[src/rtl/enemy_projectile_controller.sv]
// Enemy projectile spawner/mover with player-hit detection (three slots).
// Optional PROJ_INVULN_EN: post-hit invulnerability window in step pulses.
module enemy_projectile_controller #(
    parameter int PLAYER_Y  = 440,
    parameter int PLAYER_W  = 32,
    parameter int PLAYER_H  = 16,
    parameter int PROJ_W    = 4,
    parameter int PROJ_H    = 8,
    parameter int PROJ_STEP = 4,
    parameter int SCREEN_H  = 480
`ifdef PROJ_INVULN_EN
    ,
    parameter int INVULN_STEPS = 30
`endif
) (
    input  logic       clk_master,
    input  logic       rst_n,
    input  logic       pulse_stepCycle,
    input  logic       fire_req,
    input  logic [9:0] fire_x,
    input  logic [8:0] fire_y,
    input  logic [9:0] playerX,
    output logic [9:0] proj1X,
    output logic [9:0] proj2X,
    output logic [9:0] proj3X,
    output logic [8:0] proj1Y,
    output logic [8:0] proj2Y,
    output logic [8:0] proj3Y,
    output logic [2:0] projActive,
    output logic       playerHit,
    output logic       fire_drop
);

    localparam logic [1:0] IDLE  = 2'd0;
    localparam logic [1:0] MOVE  = 2'd1;
    localparam logic [1:0] CHECK = 2'd2;

    localparam logic [10:0] PLW  = 11'(PLAYER_W);
    localparam logic [10:0] PRW  = 11'(PROJ_W);
    localparam logic [10:0] PRH  = 11'(PROJ_H);
    localparam logic [10:0] PTOP = 11'(PLAYER_Y);
    localparam logic [10:0] PBOT = 11'(PLAYER_Y + PLAYER_H);
    localparam logic [9:0]  STEP = 10'(PROJ_STEP);
    localparam logic [9:0]  SCR  = 10'(SCREEN_H);

    logic [1:0] state;
    logic [9:0] px [3];
    logic [8:0] py [3];
    logic [2:0] act;

    logic       pend_v;
    logic [9:0] pend_x;
    logic [8:0] pend_y;

    logic       idle;
    logic       direct;
    logic       need_pend;
    logic       pend_take;
    logic       do_load;
    logic       any_free;
    logic       drop;
    logic       hit_any;
    logic       hit_pulse;
    logic [1:0] free_idx;
    logic [9:0] ld_x;
    logic [8:0] ld_y;
    logic [9:0] ysum [3];
    logic [2:0] hit;
    logic [10:0] pl_lo;
    logic [10:0] pl_hi;

    function automatic logic overlap(input logic [9:0]  x,
                                     input logic [8:0]  y,
                                     input logic [10:0] lo,
                                     input logic [10:0] hi);
        logic [10:0] x11;
        logic [10:0] y11;
        x11 = {1'b0, x};
        y11 = {2'b0, y};
        return (x11 < hi) && ((x11 + PRW) > lo) &&
               (y11 < PBOT) && ((y11 + PRH) > PTOP);
    endfunction

    assign idle      = (state == IDLE);
    // A request that cannot load now goes to the one-deep pending buffer,
    // which is always freed during an IDLE cycle.
    assign direct    = idle && fire_req && !pulse_stepCycle && !pend_v;
    assign need_pend = fire_req && !direct;
    assign pend_take = need_pend && (!pend_v || idle);
    assign do_load   = idle && (pend_v || direct);
    assign ld_x      = pend_v ? pend_x : fire_x;
    assign ld_y      = pend_v ? pend_y : fire_y;
    assign drop      = (do_load && !any_free) || (need_pend && !pend_take);

    always_comb begin
        free_idx = 2'd0;
        any_free = 1'b1;
        if (!act[0])      free_idx = 2'd0;
        else if (!act[1]) free_idx = 2'd1;
        else if (!act[2]) free_idx = 2'd2;
        else              any_free = 1'b0;
    end

    assign pl_lo = {1'b0, playerX};
    assign pl_hi = pl_lo + PLW;

    always_comb begin
        for (int i = 0; i < 3; i++) begin
            ysum[i] = {1'b0, py[i]} + STEP;
            hit[i]  = act[i] && overlap(px[i], py[i], pl_lo, pl_hi);
        end
    end

    assign hit_any = (state == CHECK) && (|hit);

`ifdef PROJ_INVULN_EN
    logic [7:0] inv_cnt;

    assign hit_pulse = hit_any && (inv_cnt == 8'd0);

    always_ff @(posedge clk_master or negedge rst_n) begin
        if (!rst_n) begin
            inv_cnt <= 8'd0;
        end else if (hit_pulse) begin
            inv_cnt <= 8'(INVULN_STEPS);
        end else if (state == MOVE && inv_cnt != 8'd0) begin
            inv_cnt <= inv_cnt - 8'd1;
        end
    end
`else
    assign hit_pulse = hit_any;
`endif

    always_ff @(posedge clk_master or negedge rst_n) begin
        if (!rst_n) begin
            state     <= IDLE;
            act       <= 3'b000;
            pend_v    <= 1'b0;
            pend_x    <= 10'd0;
            pend_y    <= 9'd0;
            playerHit <= 1'b0;
            fire_drop <= 1'b0;
            for (int i = 0; i < 3; i++) begin
                px[i] <= 10'd0;
                py[i] <= 9'd0;
            end
        end else begin
            playerHit <= hit_pulse;
            fire_drop <= drop;
            if (pend_take) begin
                pend_v <= 1'b1;
                pend_x <= fire_x;
                pend_y <= fire_y;
            end else if (idle && pend_v) begin
                pend_v <= 1'b0;
            end
            unique case (state)
                IDLE: begin
                    if (pulse_stepCycle) state <= MOVE;
                    if (do_load && any_free) begin
                        act[free_idx] <= 1'b1;
                        px[free_idx]  <= ld_x;
                        py[free_idx]  <= ld_y;
                    end
                end
                MOVE: begin
                    state <= CHECK;
                    for (int i = 0; i < 3; i++) begin
                        if (act[i]) begin
                            if (ysum[i] >= SCR) begin
                                act[i] <= 1'b0;
                                px[i]  <= 10'd0;
                                py[i]  <= 9'd0;
                            end else begin
                                py[i] <= ysum[i][8:0];
                            end
                        end
                    end
                end
                CHECK: begin
                    state <= IDLE;
                    for (int i = 0; i < 3; i++) begin
                        if (hit[i]) begin
                            act[i] <= 1'b0;
                            px[i]  <= 10'd0;
                            py[i]  <= 9'd0;
                        end
                    end
                end
                default: state <= IDLE;
            endcase
        end
    end

    assign proj1X     = px[0];
    assign proj2X     = px[1];
    assign proj3X     = px[2];
    assign proj1Y     = py[0];
    assign proj2Y     = py[1];
    assign proj3Y     = py[2];
    assign projActive = act;

endmodule

[config.mk]
export PLATFORM = asap7
export DESIGN_NAME = enemy_projectile_controller
export DESIGN_NICKNAME = d
export VERILOG_FILES = /design/src/rtl/enemy_projectile_controller.sv
export SDC_FILE = /design/constraint.sdc
export NUM_CORES = 1
export LEC_CHECK = 0
export BUFFER_PORTS_ARGS = -buffer_cell BUFx2_ASAP7_75t_R
export CAP_MARGIN = 20
export CORE_MARGIN = 1
export CORE_UTILIZATION = 60
export CORNER = WC
export CTS_CLUSTER_DIAMETER = 10
export CTS_CLUSTER_SIZE = 16
export DETAILED_ROUTE_END_ITERATION = 10
export GPL_ROUTABILITY_DRIVEN = 0
export MAX_ROUTING_LAYER = M5
export PLACE_DENSITY = 0.83
export SYNTH_ARGS = -nofsm -noshare
export SYNTH_HDL_FRONTEND = slang
export SYNTH_SLANG_ARGS = --single-unit
export TNS_END_PERCENT = 100
[constraint.sdc]
# times in ps, capacitances in fF
create_clock -name clk_master -period 1821 [get_ports clk_master]
set_clock_uncertainty 15 [all_clocks]
set_input_delay 273.15 -clock clk_master [delete_from_list [all_inputs] [get_ports clk_master]]
set_output_delay 273.15 -clock clk_master [all_outputs]
set_load 2 [all_outputs]
==> results.py <==
metrics = {
    "layout": {
        "fill_cells": 964,
        "layout-area-overhead-vs-synth_pct": 9.249,
        "fin_nets": 1005,
        "final_util_pct": 67.50,
        "insertedDiodeCount": 0,
        "fin_cells": 1070,
        "layout-drive-gt1-share_pct": 32.44,
    },
    "clock_tree": {
        "cts_setup_buffers": 0,
        "insertion_delay_ps": 99,
        "numCtsBuffers": 9,
        "clk_pin_slew_ps": 40,
        "cts-root-buf": "BUFx4",
        "htree_levels": 3,
        "cts_max_path_buffers": 2,
        "ctsResizeCount": 0,
        "cts_tree": "done",
        "cts_hold_buf": 0,
        "numClockSinks": 84,
    },
    "setup_path": {
        "cp.required_ps": 1874,
        "worstPathArrival_ps": 946,
        "critPathKind": "register to register",
        "crit_fanout": 26,
        "critPathLaunchType": "register",
        "cp-end-kind": "register",
    },
    "timing": {
        "finalSetupViolations": 0,
        "max_freq_ghz": 1.119,
        "setup_tns_ps": 0,
        "drv_slew": 0,
        "finalCritPeriodShare_pct": 49.06,
        "holdWs_ps": 91.21,
        "min_period_ps": 893.4,
        "report.final.hold_viol_count": 0,
        "worst_pin_slew_ps": 262.1,
        "rsz0062_at_grt": "no",
        "relSlewSlack_pct": 18.10,
    },
    "synthesis": {
        "synthCells": 849,
        "yosys-top-cells-count": "AO21x1, DFFASRHQNx1, INVx1",
        "synth.distinct_cells": 41,
        "netlist_area_um2": 105.9,
        "yosys.area.top_type": "DFFASRHQNx1",
        "synthFlopType": "DFFASRHQNx1",
        "yosysSeqAreaShare_pct": 30.06,
        "ys_async_sr_fraction_pct": 100.0,
        "synth_most_common_cell": "AO21x1",
        "syn_avg_cell_area_um2": 0.1248,
        "netlist.area_leader.share_pct": 30.06,
        "ys_ff_latch": 84,
        "yosysWarnings": 1,
        "synth_area_leaders": "DFFASRHQNx1, OA21x2, AO21x1",
    },
    "floorplan": {
        "fp-row-count": 48,
        "dieArea_um2": 233.7,
        "die_h_um": 15.29,
        "chipWidth_um": 15.29,
        "start_util_pct": 61.79,
        "core-area_um2": 171.5,
        "ios": 95,
    },
    "grt": {
        "grtUsageTotal_pct": 16.14,
        "grt_pass1_vias": 7432,
        "grt_first_pass_wirelength_um": 3707,
        "grt_overflow_total": 0,
        "grt_max_degree": 48,
    },
    "detailed_routing": {
        "viasPerCell": 8.013,
        "ant_nets": 0,
        "wl_per_cell_um": 2.221,
        "drc_errors": 0,
        "wl_um": 2377,
        "first_pass_iters": 6,
        "drtIter0Drc": 278,
        "vias": 8574,
    },
    "placement": {
        "hpwl_um": 1778,
        "dp.cells": 1055,
        "portBuffers": 94,
    },
    "pwr": {
        "p_leak_nw": 1059,
        "ir_drop_mv": 0.7797,
        "power_density_nw_per_um2": 2845,
    },
    "worst_hold_path": {
        "hp-class": "register to register",
    },
    "job": {
        "drv_cap": 0,
    },
    "run_status": {
        "status": "completed",
    },
}
## state kept, by name, indices dropped and copies added (netlist names)
name        flops
fire_drop       1
pend_v          1
pend_x         10
pend_y          9
playerHit       1
proj1X         10
proj1Y          9
proj2X         10
proj2Y          9
proj3X         10
proj3Y          9
projActive      3
state           2
## worst paths after layout
| kind | slack, ps | start | end | cells after the start |
|---|---|---|---|---|
| setup reg to reg | 928 | proj3X[2] | proj3X[0] | 11 |
| hold / removal | 91 | proj2Y[8] | proj2Y[8] | 1 |
| setup / recovery | 928 | proj3X[2] | proj3X[0] | 11 |
| hold reg to reg | 91 | proj2Y[8] | proj2Y[8] | 1 |
| max in group asynchronous | 1386 | rst_n | pend_x[2] | 2 |
| min in group asynchronous | 189 | rst_n | proj1Y[7] | 1 |
## area by class of cell
class,count,area [µm²],share of cell area [%]
tap,96,2.799,2.419
tie,84,3.674,3.175
clock inverter,5,0.6269,0.5417
timing repair buffer,97,7.100,6.135
inverter,84,3.674,3.175
sequential,84,31.84,27.51
clock buffer,10,1.123,0.9700
multi-input combinational,610,64.90,56.07
## layout by cell type, fill, tap and decap left out, types with 4 or more instances in the layout
cell type	n
BUFx2	96
AO21x1	86
INVx1	84
DFFASRHQNx1	84
TIEHIx1	84
OA21x2	74
OR3x1	60
NOR2x1	58
AND3x1	49
AND2x2	32
NAND2x1	31
OA211x2	26
XNOR2x2	23
AO32x1	20
OR2x2	19
OR4x1	16
AO221x1	16
AO22x1	13
XOR2x2	11
OAI21x1	10
BUFx4	10
AND4x1	8
AOI21x1	7
NOR3x1	7
OR5x1	5
AOI211x1	5
AO211x2	4
AOI22x1	4
AOI221x1	4
OA22x2	4
## report_power, final
part	internal, mW	switching (mW)	leakage, nW
Sequential	0.0677	0.0340	196
Combinational	0.105	0.0954	838
Clock	0.00988	0.0157	25.6
Total	0.183	0.145	1060
## metal layers
metal  GRT usage (%)  wire length, µm  up-vias
M3             24.15             1132      663
M2             30.95              843     4667
M7                 -                0        -
M5             2.681               62        0
M6                 -                0        0
M1                 -                -     3164
M4             2.765              338       80
## metrics by stage
stage / setup WS, ps / cell area (µm²) / power (mW)
finish: 927.6 / 115.7 / 0.3292
global route: 901.9 / 115.7 / 0.3412
CTS: 939.7 / 115.7 / 0.3278
detailed placement: 844.3 / 114.0 / 0.3030
global placement: 850.5 / 114.0 / 0.3010
floorplan: 984.9 / 109.6 / 0.2723
## critical path, stage by stage, from the launching register on
cell and delay (ps):
DFFASRHQNx1 156, OR5x1 117, OR3x1 55, INVx1 20, FAx1 68, AO211x2 46
INVx1 13, AND4x1 44, AOI211x1 27, OA211x2 118, NAND2x1 110, OA21x2 62
## cell families after synthesis
family	count (synthesis)	synth area share, %
DFF	84	30.06
and+or+nand+nor	288	24.94
other	1	0.04129
AOI/OAI and AO/OA	282	30.25
buffers and inverters	154	8.643
xor gates and xnor gates	35	5.312
adders and majority gates	5	0.7570
Note: power is estimated with default switching activity, not from simulation.
